===== src/rtl/shift_pkg.sv =====
// Shared types and constants for the iterative right shifter.
// FSM state encoding, default widths, and fill-mode op encoding.
package shift_pkg;

  localparam int DATA_W  = 16;
  localparam int SHAMT_W = 5;

  typedef enum logic [1:0] {
    IDLE  = 2'd0,
    SHIFT = 2'd1,
    DONE  = 2'd2
  } state_t;

  typedef enum logic {
    FILL_ZERO = 1'b0,
    FILL_SIGN = 1'b1
  } fill_t;

endpackage


===== src/rtl/srl_step.sv =====
// One conditional right shift by 2^k with a fill bit (combinational).
// Ports: d in, k step index, en apply, fill vacated-bit value, q out.
module srl_step #(
  parameter int WIDTH = 16,
  parameter int SHW   = 5,
  parameter int CW    = 2
) (
  input  logic [WIDTH-1:0] d,
  input  logic [CW-1:0]    k,
  input  logic             en,
  input  logic             fill,
  output logic [WIDTH-1:0] q
);

  logic [SHW-1:0]   amt;
  logic [WIDTH-1:0] ones;
  logic [WIDTH-1:0] sh;
  logic [WIDTH-1:0] fmask;

  assign amt   = {{(SHW-1){1'b0}}, 1'b1} << k;
  assign ones  = '1;
  assign sh    = d >> amt;
  assign fmask = ~(ones >> amt);
  assign q     = en ? (sh | (fill ? fmask : '0)) : d;

endmodule


===== src/rtl/srl_iter.sv =====
// Multi-cycle right shifter, one shamt bit per cycle; valid/ready in and out.
// Ports: clk, rst_n (sync, low), in_valid/in_ready, ain, shamt, arith,
//   out_valid/out_ready, aout, busy. SRL_ITER_SRA_EN enables sign fill.
module srl_iter
  import shift_pkg::*;
#(
  parameter int WIDTH = DATA_W,
  parameter int SHW   = SHAMT_W
) (
  input  logic             clk,
  input  logic             rst_n,
  input  logic             in_valid,
  output logic             in_ready,
  input  logic [WIDTH-1:0] ain,
  input  logic [SHW-1:0]   shamt,
  input  logic             arith,
  output logic             out_valid,
  input  logic             out_ready,
  output logic [WIDTH-1:0] aout,
  output logic             busy
);

  localparam int CW = $clog2(SHW-1);
  localparam logic [CW-1:0] LAST = CW'(SHW-2);

`ifdef SRL_ITER_SRA_EN
  localparam logic SRA_EN = 1'b1;
`else
  localparam logic SRA_EN = 1'b0;
`endif

  state_t           state_q, state_d;
  logic [CW-1:0]    cnt_q, cnt_d;
  fill_t            op_q, op_d;
  logic [SHW-2:0]   sham_q, sham_d;
  logic [WIDTH-1:0] reg_q, reg_d;
  logic [WIDTH-1:0] res_q, res_d;

  fill_t            cap_op;
  logic             cap_fill;
  logic             step_fill;
  logic [WIDTH-1:0] step_q;

  assign cap_op    = (SRA_EN && arith) ? FILL_SIGN : FILL_ZERO;
  assign cap_fill  = (cap_op == FILL_SIGN) & ain[WIDTH-1];
  // SRA fills from the current MSB, which equals the original sign.
  assign step_fill = (op_q == FILL_SIGN) & reg_q[WIDTH-1];

  srl_step #(
    .WIDTH (WIDTH),
    .SHW   (SHW),
    .CW    (CW)
  ) u_step (
    .d    (reg_q),
    .k    (cnt_q),
    .en   (sham_q[cnt_q]),
    .fill (step_fill),
    .q    (step_q)
  );

  always_ff @(posedge clk) begin
    if (!rst_n) begin
      state_q <= IDLE;
      cnt_q   <= '0;
      op_q    <= FILL_ZERO;
      sham_q  <= '0;
      reg_q   <= '0;
      res_q   <= '0;
    end else begin
      state_q <= state_d;
      cnt_q   <= cnt_d;
      op_q    <= op_d;
      sham_q  <= sham_d;
      reg_q   <= reg_d;
      res_q   <= res_d;
    end
  end

  always_comb begin
    state_d = state_q;
    cnt_d   = cnt_q;
    op_d    = op_q;
    sham_d  = sham_q;
    reg_d   = reg_q;
    res_d   = res_q;
    unique case (state_q)
      IDLE: begin
        if (in_valid) begin
          state_d = SHIFT;
          cnt_d   = '0;
          op_d    = cap_op;
          sham_d  = shamt[SHW-2:0];
          // shamt >= WIDTH saturates straight to the fill word.
          reg_d   = shamt[SHW-1] ? {WIDTH{cap_fill}} : ain;
        end
      end
      SHIFT: begin
        reg_d = step_q;
        if (cnt_q == LAST) begin
          state_d = DONE;
          res_d   = step_q;
        end else begin
          cnt_d = cnt_q + 1'b1;
        end
      end
      DONE: begin
        if (out_ready) state_d = IDLE;
      end
      default: state_d = IDLE;
    endcase
  end

  assign in_ready  = (state_q == IDLE);
  assign out_valid = (state_q == DONE);
  assign busy      = (state_q != IDLE);
  assign aout      = res_q;

endmodule


===== config.mk =====
export PLATFORM = ihp-sg13g2
export DESIGN_NAME = srl_iter
export DESIGN_NICKNAME = d
export VERILOG_FILES = /design/src/rtl/shift_pkg.sv /design/src/rtl/srl_step.sv /design/src/rtl/srl_iter.sv
export SDC_FILE = /design/constraint.sdc
export NUM_CORES = 1
export LEC_CHECK = 0
export ABC_AREA = 1
export BUFFER_PORTS_ARGS = -buffer_cell sg13g2_buf_2
export CAP_MARGIN = 25
export CELL_PAD_IN_SITES_DETAIL_PLACEMENT = 2
export CELL_PAD_IN_SITES_GLOBAL_PLACEMENT = 2
export CORE_UTILIZATION = 30
export CTS_BUF_LIST = sg13g2_buf_16
export DETAILED_ROUTE_END_ITERATION = 16
export GPL_TIMING_DRIVEN = 0
export PLACE_DENSITY_LB_ADDON = 0.1
export REMOVE_ABC_BUFFERS = 1
export SLEW_MARGIN = 20
export SYNTH_ARGS = -nofsm -noshare
export SYNTH_HDL_FRONTEND = slang
export SYNTH_SLANG_ARGS = --single-unit

===== constraint.sdc =====
create_clock -name clk -period 1.25 [get_ports clk]
set_input_delay 0.0625 -clock clk [delete_from_list [all_inputs] [get_ports clk]]
set_output_delay 0.0625 -clock clk [all_outputs]
set_load 0.01 [all_outputs]

==> results of run 1 <==
-- area by class of cell --
cell class,count,share of cell area (%)
Multi-Input combinational cell,264,37.6
Sequential cell,40,31.3
Timing Repair Buffer,95,17.4
Clock buffer,9,6.50
Tie cell,40,4.62
Inverter,25,2.51
-- critical path, cell delays in order, from the launching register on --
cell	delay, ps
dfrbpq_2	240
buf_1	130
nand2_2	90
inv_2	70
nand2_2	80
buf_8	100
nand3_1	70
buf_8	110
nand2_2	50
nand2_2	50
nand2_2	50
a21oi_1	60
-- metal layers --
metal   routed length (um)  global-route usage [%]  share of wire [%]  vias to the layer above
Metal4                  99                       0               0.74                        0
Metal2                7610                    18.5                 57                     1192
Metal3                5720                    11.2                 43                       25
Metal5                   0                       0                  0                        -
Metal1                   -                       -                  -                     1404
-- power by group --
| part | internal [mW] | switching, mW | total (mW) |
|---|---|---|---|
| logic | 0.217 | 0.330 | 0.548 |
| clock network | 1.04 | 0.455 | 1.50 |
| registers | 1.82 | 0.0470 | 1.86 |
-- flip-flops by register name (all words and copies together), names as in the netlist --
| register | flops |
|---|---|
| cnt_q | 2 |
| state_q | 2 |
| aout | 16 |
| sham_q | 4 |
| reg_q | 16 |
-- stage by stage --
step / total power, mW / cells / cell area, sq um
2_1_floorplan: 2.14 / 369 / 4760
3_3_place_gp: 2.29 / 412 / 5150
3_5_place_dp: 2.33 / 445 / 5390
4_1_cts: 3.90 / 463 / 6040
5_1_grt: 4.05 / 473 / 6280
6_report: 3.91 / 473 / 6280
-- cell usage in the layout (no fill, tap or decap), drive strengths merged, types with 6 or more instances in the layout --
| cell | n |
|---|---|
| nor2 | 36 |
| nand2b | 6 |
| tiehi | 40 |
| o21ai | 47 |
| nand3 | 29 |
| nand2 | 84 |
| inv | 25 |
| dfrbpq | 40 |
| buf | 104 |
| a21oi | 58 |
-- cells by family after synthesis --
group / after synthesis / synth area share, %
other: 1 / 0.155
buffers and inverters: 44 / 7.78
flip-flops: 40 / 41.8
AND/OR/NAND/NOR: 158 / 29.0
AO/OA/AOI/OAI: 106 / 21.3
-- synth_stat cells (3+ instances only) --
master	count	share of area, %
a21oi_1	52	10
buf_2	9	1.7
nand2_1	53	8.2
nand2b_1	6	1.2
o21ai_1	47	9.1
nand3_1	29	5.6
inv_1	21	2.4
buf_1	6	0.93
nand2_2	31	7.2
nor2_2	7	1.6
a21oi_2	6	1.9
dfrbpq_1	40	42
buf_8	3	1.5
nor2_1	29	4.5
inv_2	3	0.46
-- timing repair --
item                                    4_1_cts  5_1_grt
endpoints found under the setup margin       36       32
endpoints found under the hold margin         0        0
gates cloned                                  0        0
setup buffers                                11       10
pin swaps                                     8       10
resized for setup                            39       24
-- how the worst max path moves through the flow --
stage | endpoint | slack, ps
global route | aout[2] | -80
detailed placement | aout[2] | -660
global placement | aout[2] | -1330
finish | aout[2] | 10
floorplan | aout[10] | -450
CTS | reg_q[10] | 10
==> reports/qor.yml, run 1 <==
routing:
  drt_iter0_drc: 115
  firstDrtPassIters: 4
  vias: 2621
  detail-route-antenna-nets: 0
  via_per_inst: 5.54
  drcViolationCount: 0
  wl_per_cell_um: 28.4
  wl_mm: 13.4
cts:
  cts_max_path_buffers: 2
  cts_hold_buf: 0
  cts_tree: "done"
  cts_sinks: 40
  numCtsBuffers: 9
  clkTransAtPathRegs_ps: 20
  htree_levels: 3
  cts-root-buf: "buf_16"
  clk_latency_ps: 160
grt:
  grt_antenna_before_repair: 0
  grt_pass1_vias: 2906
  grt_pass1_wl_mm: 20.5
  grt_max_degree: 9
  grt-ovfl-total: 0
  track_usage_pct: 7.19
pwr:
  cellPowerDensity_nw_per_um2: 623
  ir_worst_vdd_mv: 19.0
  leakagePower_nw: 571
timing:
  relSlewSlack_pct: 91.2
  hold_violations: 0
  period_share_pct: 99.2
  fmax_ghz: 0.806
  setup_slack_ps: 9.62
  fanout_violations: 0
  slew_violations: 0
  finalCriticalPeriod_ps: 1240
  tightest_slew_ps: 219
  holdWs_ps: 116
  finalSetupViolCount: 0
  tns_ps: 0
  rsz0062_at_grt: "true"
  finClkSkew_ps: 2.71
hold_path:
  holdPathStages: 3
  min_from: "shamt[3]"
  hold_class: "input pin to flip-flop"
  holdPathEnd: "sham_q[3]"
worst_setup_path:
  crit_start: "cnt_q[1]"
  crit-reg2reg-launch: "cnt_q[1]"
  crit_required_ps: 1280
  critPathMaxFanout: 8
  reg2reg_depth: 11
  crit_arrival_ps: 1270
  reg2reg_to: "aout[2]"
  setup.reg_to_reg.worst_slack_ps: 10
  crit_type: "flip-flop to flip-flop"
  setup.worst_path.start_class: "flip-flop"
  critPathCaptureType: "flip-flop"
floorplan:
  die_x_um: 160
  tapCellCount: 0
  die_y_um: 160
  start_util_pct: 31.2
  num_rows: 32
  die_area_sq_um: 25600
  fp.coreArea_sq_um: 15000
  num_io_pins: 45
synth:
  ys_ff_latch: 40
  seq_area_frac_synth_pct: 41.8
  synth.avg_cell_area_sq_um: 13.4
  synth_ff_type: "dfrbpq_1"
  syn_inst: 349
  syn-cell-area_sq_um: 4680
  yosys_warnings: 1
  ys_types: 22
placed_design:
  hpwl_mm: 10.2
  post-place-ws_ps: -655
  io_buffers: 43
  finalWeightedCongestion: 0.471
layout:
  antennaDiodeCount: 0
  multi_input_area_sq_um: 2360
  fin_util_pct: 41.8
  ff_latch_area_sq_um: 1970
  drive_above_1_share_pct: 28.1
  n_fill_cell: 1060
  nets: 501
  area_delta_synth_final_pct: 34.0
status:
  run_status: "finished, final reports clean"
run:
  max_cap_violations: 0
(Power assumes the default switching activity.)
==> run 2: changes to the inputs <==
- CELL_PAD_IN_SITES_DETAIL_PLACEMENT: 2 -> 1
- CELL_PAD_IN_SITES_GLOBAL_PLACEMENT: 2 -> 1
==> reports/qor.yml, run 2 (synthesis gave the netlist of run 1 again) <==
pwr:
  leakagePower_nw: 540  # -5.4%
  cellPowerDensity_nw_per_um2: 621  # -0.37%
  ir_worst_vdd_mv: 18.6  # -2.2%
  total_power_mw: 3.88  # -0.92%
placed_design:
  post-place-ws_ps: -714  # -58.8 ps
  finalWeightedCongestion: 0.467  # -0.93%
  post_dp_cell_area_sq_um: 5390  # unchanged
  hpwl_mm: 9.53  # -6.3%
  io_buffers: 43  # unchanged
routing:
  route.metal3.wl_mm: 5.60  # -2.0%
  wl_metal4_um: 55  # -44%
  vias: 2654  # +1.3%
  wl_mm: 12.4  # -7.3%
  via_per_inst: 5.59  # +0.83%
  wirelength_metal2_mm: 6.78  # -11%
  drt_iter0_drc: 105  # -8.7%
  wl_per_cell_um: 26.2  # -7.7%
  drcViolationCount: 0  # unchanged
  firstDrtPassIters: 4  # unchanged
  detail-route-antenna-nets: 0  # unchanged
worst_setup_path:
  crit_start: "cnt_q[0]"
  crit_type: "flip-flop to flip-flop"
  critPathMaxFanout: 8  # unchanged
  crit_required_ps: 1280  # about the same
  slowest_stage: "dfrbpq_2"
  crit-reg2reg-launch: "cnt_q[0]"
  crit_arrival_ps: 1200  # -70 ps
  cpMostUsedCell: "nand2_2"
  setup.worst_path.start_class: "flip-flop"
  critPathTopFamily: "buffers and inverters"
  path_buf_inv: 5  # +1
  crit_chain: "buf_8, nand2_2, inv_4, nand2_2, buf_4, nand3_1, buf_4, buf_8, nand2_2, nand2_2, nand2_2, a21oi_1"
  critPathCaptureType: "flip-flop"
  cpPeakStageDelay_ps: 200  # -40 ps
run:
  max_cap_violations: 0  # unchanged
timing:
  hold_violations: 0  # unchanged
  slew_violations: 0  # unchanged
  relSlewSlack_pct: 91.8  # +0.53 points
  finalSetupViolCount: 0  # unchanged
  finClkSkew_ps: 4.52  # +1.81 ps
  setup_slack_ps: 81.8  # +72.1 ps
  fmax_ghz: 0.856  # +6.2%
  period_share_pct: 93.5  # -5.8 points
  finalCriticalPeriod_ps: 1170  # -72.1 ps
  fanout_violations: 0  # unchanged
  tns_ps: 0  # unchanged
  tightest_slew_ps: 206  # -13.3 ps
hold_path:
  min_from: "shamt[1]"
  hold_class: "input pin to flip-flop"
cts:
  clk_latency_ps: 160  # about the same
  clkTransAtPathRegs_ps: 20  # about the same
  numCtsBuffers: 9  # unchanged
  htree_levels: 3  # unchanged
  cts_sinks: 40  # unchanged
  cts_max_path_buffers: 2  # unchanged
  cts_hold_buf: 0  # unchanged
  cts-root-buf: "buf_16"
  cts_tree: "done"
layout:
  antennaDiodeCount: 0  # unchanged
  final_area_sq_um: 6250  # -0.55%
  drive_above_1_share_pct: 28.0  # -0.12 points
  fin_util_pct: 41.5  # -0.23 points
  layout_common_cells: "nand2_1, a21oi_1, o21ai_1, buf_2, tiehi"
  area_delta_synth_final_pct: 33.3
  nets: 503  # +0.40%
  final_common_cell: "nand2_1"
  n_fill_cell: 1132  # +6.8%
floorplan:
  die_area_sq_um: 25600  # unchanged
  num_rows: 32  # unchanged
  die_x_um: 160  # unchanged
  die_y_um: 160  # unchanged
  start_util_pct: 31.2  # unchanged
  fp.coreArea_sq_um: 15000  # unchanged
  tapCellCount: 0  # unchanged
  num_io_pins: 45  # unchanged
status:
  run_status: "finished, final reports clean"
grt:
  grt_max_degree: 9  # unchanged
  track_usage_pct: 6.70  # -0.49 points
  grt_pass1_vias: 2841  # -2.2%
  grt_antenna_before_repair: 0  # unchanged
  grt-ovfl-total: 0  # unchanged
  grt_pass1_wl_mm: 19.1  # -6.9%
==> run 2: cell count changes in the layout (fill, tap and decap cells not counted), moves of 2 or more <==
cell     delta
a21oi_1     -2
buf_2       +3
a21oi_2     +2
buf_1       +2
==> run 2: report_power, final <==
part	total [mW]	internal (mW)	switching (mW)
logic	0.523	0.204	0.319
clock network	1.49	1.04	0.445
registers	1.86	1.82	0.0453
total	3.88	3.07	0.810
==> run 2: tightest hold or removal path: cells and delay by family <==
kind                   cells  cell delay (ps)
buffers and inverters      1               60
AOI/OAI and AO/OA          2              110
==> run 2: worst paths after layout <==
| path | end | slack, ps | cells past startpoint |
|---|---|---|---|
| max | aout[2] | 80 | 12 |
| min | sham_q[1] | 100 | 3 |
| max reg2reg | aout[2] | 80 | 12 |
| min reg2reg | aout[14] | 300 | 2 |
==> run 2: layer usage <==
metal / part of all wire, % / track usage (%)
Metal4: 0.44 / 0.159
Metal2: 55 / 16.4
Metal3: 45 / 10.9
Metal5: 0 / 0
==> run 2: cell type report <==
| cell class | count | area (sq um) | area share [%] |
|---|---|---|---|
| multi-input cells | 264 | 2370 | 37.9 |
| flip-flops and latches | 40 | 1970 | 31.5 |
| repair buffers | 97 | 1050 | 16.9 |
| clock buffers | 9 | 408 | 6.54 |
| tie cells | 40 | 290 | 4.65 |
| inverters | 25 | 161 | 2.59 |
==> run 2: what timing repair did <==
| action | in CTS | in global routing |
|---|---|---|
| resized for setup | 35 | 27 |
| setup endpoints to repair | 35 | 32 |
| setup buffers | 8 | 15 |
| pin swaps | 4 | 5 |
| gates cloned | 0 | 0 |
==> run 2: stage by stage <==
step / std cells / hold slack, ps
finish: 475 / 104
global route: 475 / 95.1
CTS: 460 / 86.6
detailed placement: 445 / 275
global placement: 412 / 271
floorplan: 369 / 150
==> run 3: changes to the inputs <==
- CAP_MARGIN: 25 -> unset
- SYNTH_HIERARCHICAL: unset -> 1
==> reports/qor.yml, run 3 <==
routing:
  wl_mm: 14.0  # +12%
  wirelength_metal2_mm: 7.63  # +12%
  firstDrtPassIters: 5  # +1
  via_per_inst: 5.22  # -6.6%
  detail-route-antenna-nets: 0  # unchanged
  wl_metal4_um: 147  # +170%
  drcViolationCount: 0  # unchanged
  vias: 3074  # +16%
  wl_per_cell_um: 23.7  # -9.4%
  drt_iter0_drc: 118  # +12%
  route.metal3.wl_mm: 6.20  # +11%
worst_setup_path:
  path_buf_inv: 6  # +1
  setup.reg_to_reg.worst_slack_ps: -130  # -210 ps
  cpPeakStageDelay_ps: 190  # about the same
  setup.worst_path.start_class: "flip-flop"
  crit_type: "flip-flop to flip-flop"
  crit_chain: "buf_8, a21oi_1, o21ai_1, nand2_2, buf_8, buf_16, buf_4, buf_8, nand3_1, a21oi_2, nor2_2, buf_1, nor3_2, nor3_1"
  critPathCaptureType: "flip-flop"
  crit_required_ps: 1290  # about the same
  crit_arrival_ps: 1410  # +210 ps
  critPathTopFamily: "buffers and inverters"
  slowest_stage: "dfrbpq_2"
  critPathMaxFanout: 8  # unchanged
  cpMostUsedCell: "buf_8"
synth:
  syn-cell-area_sq_um: 5210  # +11%
  synth.top_cell.area_share_pct: 37.6  # -4.2 points
  synth_simple_gate_area_share_pct: 41.8  # +13 points
  synth_comb_area_leader: "simple AND/OR/NAND/NOR gates"
  synth-compound-area-share_pct: 8.36  # -13 points
  ys_ff_latch: 40  # unchanged
  yosys-top-cells-area: "dfrbpq_1, nand2_1, nor2_1"
  seq_area_frac_synth_pct: 37.6  # -4.2 points
  yosys.area.top_type: "dfrbpq_1"
  synth.avg_cell_area_sq_um: 11.8  # -12%
  syn_inst: 443  # +27%
  synth_mux_area_share_pct: 0  # unchanged
  synth.most_common_cell: "nand2_1"
  yosys_warnings: 4  # +3
  synth_ff_type: "dfrbpq_1"
  synth_xor_xnor_area_share_pct: 0  # unchanged
  ys_types: 23  # +4.5%
  ys_top_cells_by_count: "nand2_1, nor2_1, inv_1, dfrbpq_1, nand3_1"
grt:
  grt_max_degree: 9  # unchanged
  grt-ovfl-total: 0  # unchanged
  grt_antenna_before_repair: 0  # unchanged
  grt_pass1_wl_mm: 21.6  # +13%
  track_usage_pct: 6.81  # +0.11 points
  grt_pass1_vias: 3256  # +15%
floorplan:
  tapCellCount: 0  # unchanged
  die_y_um: 167  # +4.2%
  num_io_pins: 45  # unchanged
  die_area_sq_um: 27800  # +8.6%
  start_util_pct: 30.9  # -0.24 points
  num_rows: 34  # +6.3%
  fp.coreArea_sq_um: 16800  # +12%
  die_x_um: 167  # +4.2%
cts:
  clk_latency_ps: 160  # about the same
  cts_tree: "done"
  numCtsBuffers: 9  # unchanged
  cts_max_path_buffers: 2  # unchanged
  clkTransAtPathRegs_ps: 20  # about the same
  cts-root-buf: "buf_16"
  htree_levels: 3  # unchanged
  cts_sinks: 40  # unchanged
placed_design:
  io_buffers: 43  # unchanged
  hpwl_mm: 10.3  # +8.3%
  finalWeightedCongestion: 0.475  # +1.8%
  dp.cells: 543  # +22%
timing:
  slew_violations: 0  # unchanged
  relSlewSlack_pct: 88.8  # -3.0 points
  setup_slack_ps: -127  # -209 ps
  rsz0062_at_grt: "true"
  finalSetupViolCount: 28  # +28
  period_share_pct: 110  # +17 points
  finClkSkew_ps: 3.25  # -1.27 ps
  fmax_ghz: 0.726  # -15%
  finalCriticalPeriod_ps: 1380  # +209 ps
  tightest_slew_ps: 280  # +74.1 ps
  fanout_violations: 0  # unchanged
  hold_violations: 0  # unchanged
  tns_ps: -1750  # -1750 ps
layout:
  ff_latch_area_sq_um: 1970  # unchanged
  stdcell_count: 589  # +24%
  final_common_cell: "nand2_1"
  area_delta_synth_final_pct: 41.4
  multi_input_area_sq_um: 2850  # +20%
  antennaDiodeCount: 0  # unchanged
  n_fill_cell: 1255  # +11%
  nets: 617  # +23%
  drive_above_1_share_pct: 25.8  # -2.2 points
  layout_common_cells: "nand2_1, nor2_1, buf_2"
status:
  violations: "negative setup slack"
  run_status: "finished with violations"
run:
  max_cap_violations: 0  # unchanged
pwr:
  clkPwrFrac_pct: 35.7  # -2.8 points
  comb_power_share_pct: 19.9  # +6.4 points
  leakagePower_nw: 583  # +7.9%
  ir_worst_vdd_mv: 7.37  # -60%
  switchingPower_mw: 0.911  # +12%
  internal_power_mw: 3.26  # +6.4%
  p_sw_share_pct: 21.8  # +0.93 points
  seqPwrFrac_pct: 44.4  # -3.6 points
  cellPowerDensity_nw_per_um2: 567  # -8.6%
hold_path:
  hold_class: "input pin to flip-flop"
run 3: changes by cell type in the layout (fill, tap and decap cells not counted), moves of 11 or more:
cell     change
nor2b_1     +18
nor2_1      +38
a21oi_1     -39
o21ai_1     -27
nand2_2     -18
nor3_2      +16
nand2_1     +41
inv_1       +34
nand3_1     +11
run 3: power groups by stage:
stage | Sequential (mW) | Combinational [mW] | Clock (mW)
after floorplan | 1.86 | 0.327 | 0
after global placement | 1.88 | 0.468 | 0
after detailed placement | 1.86 | 0.533 | 0
after CTS | 1.85 | 0.706 | 1.52
after global routing | 1.86 | 0.911 | 1.57
final | 1.85 | 0.830 | 1.49
run 3: routing by layer:
metal | vias to the layer above | part of all wire [%] | global-route usage, %
Metal5 | - | 0 | 0
Metal4 | 0 | 1.1 | 0
Metal3 | 31 | 44 | 11.2
Metal2 | 1380 | 55 | 16.7
Metal1 | 1663 | - | -
run 3: tightest hold or removal path, stage by stage:
cell	delay, ps
buf_2	60
nand2_1	30
a21oi_1	50
run 3: stage by stage:
stage	hold WS (ps)	setup WS [ps]	utilization [%]	power (mW)	area, sq um
2_1_floorplan	148	-395	-	2.19	5210
3_3_place_gp	241	-1080	33.2	2.35	5600
3_5_place_dp	248	-840	34.9	2.39	5890
4_1_cts	50.9	-105	40.8	4.08	6870
5_1_grt	51.3	-243	43.7	4.34	7360
6_report	77.5	-127	43.7	4.17	7360
run 3: logic make-up after synthesis:
kind of cell	after synthesis
and+or+nand+nor	274
DFF	40
AOI/OAI and AO/OA	47
buffers and inverters	80
other	2
run 3: path summary, 6_finish.rpt:
| check | start | to | cells past startpoint |
|---|---|---|---|
| setup reg to reg | cnt_q[1] | aout[1] | 14 |
| setup / recovery | cnt_q[1] | aout[1] | 14 |
| hold reg to reg | sham_q[1] | sham_q[1] | 2 |
| hold / removal | shamt[0] | sham_q[0] | 3 |
run 3: layout make-up:
cell class / count / area share (%)
multi-input combinational: 321 / 38.7
sequential: 40 / 26.7
timing repair buffer: 120 / 20.2
clock buffer: 9 / 5.55
inverter: 57 / 4.71
tie: 42 / 4.14
run 3: what timing repair did:
action,CTS,global route
setup buffers,18,23
resized for setup,79,47
pin swaps,30,48
setup endpoints to repair,33,33
hold buffers,0,0
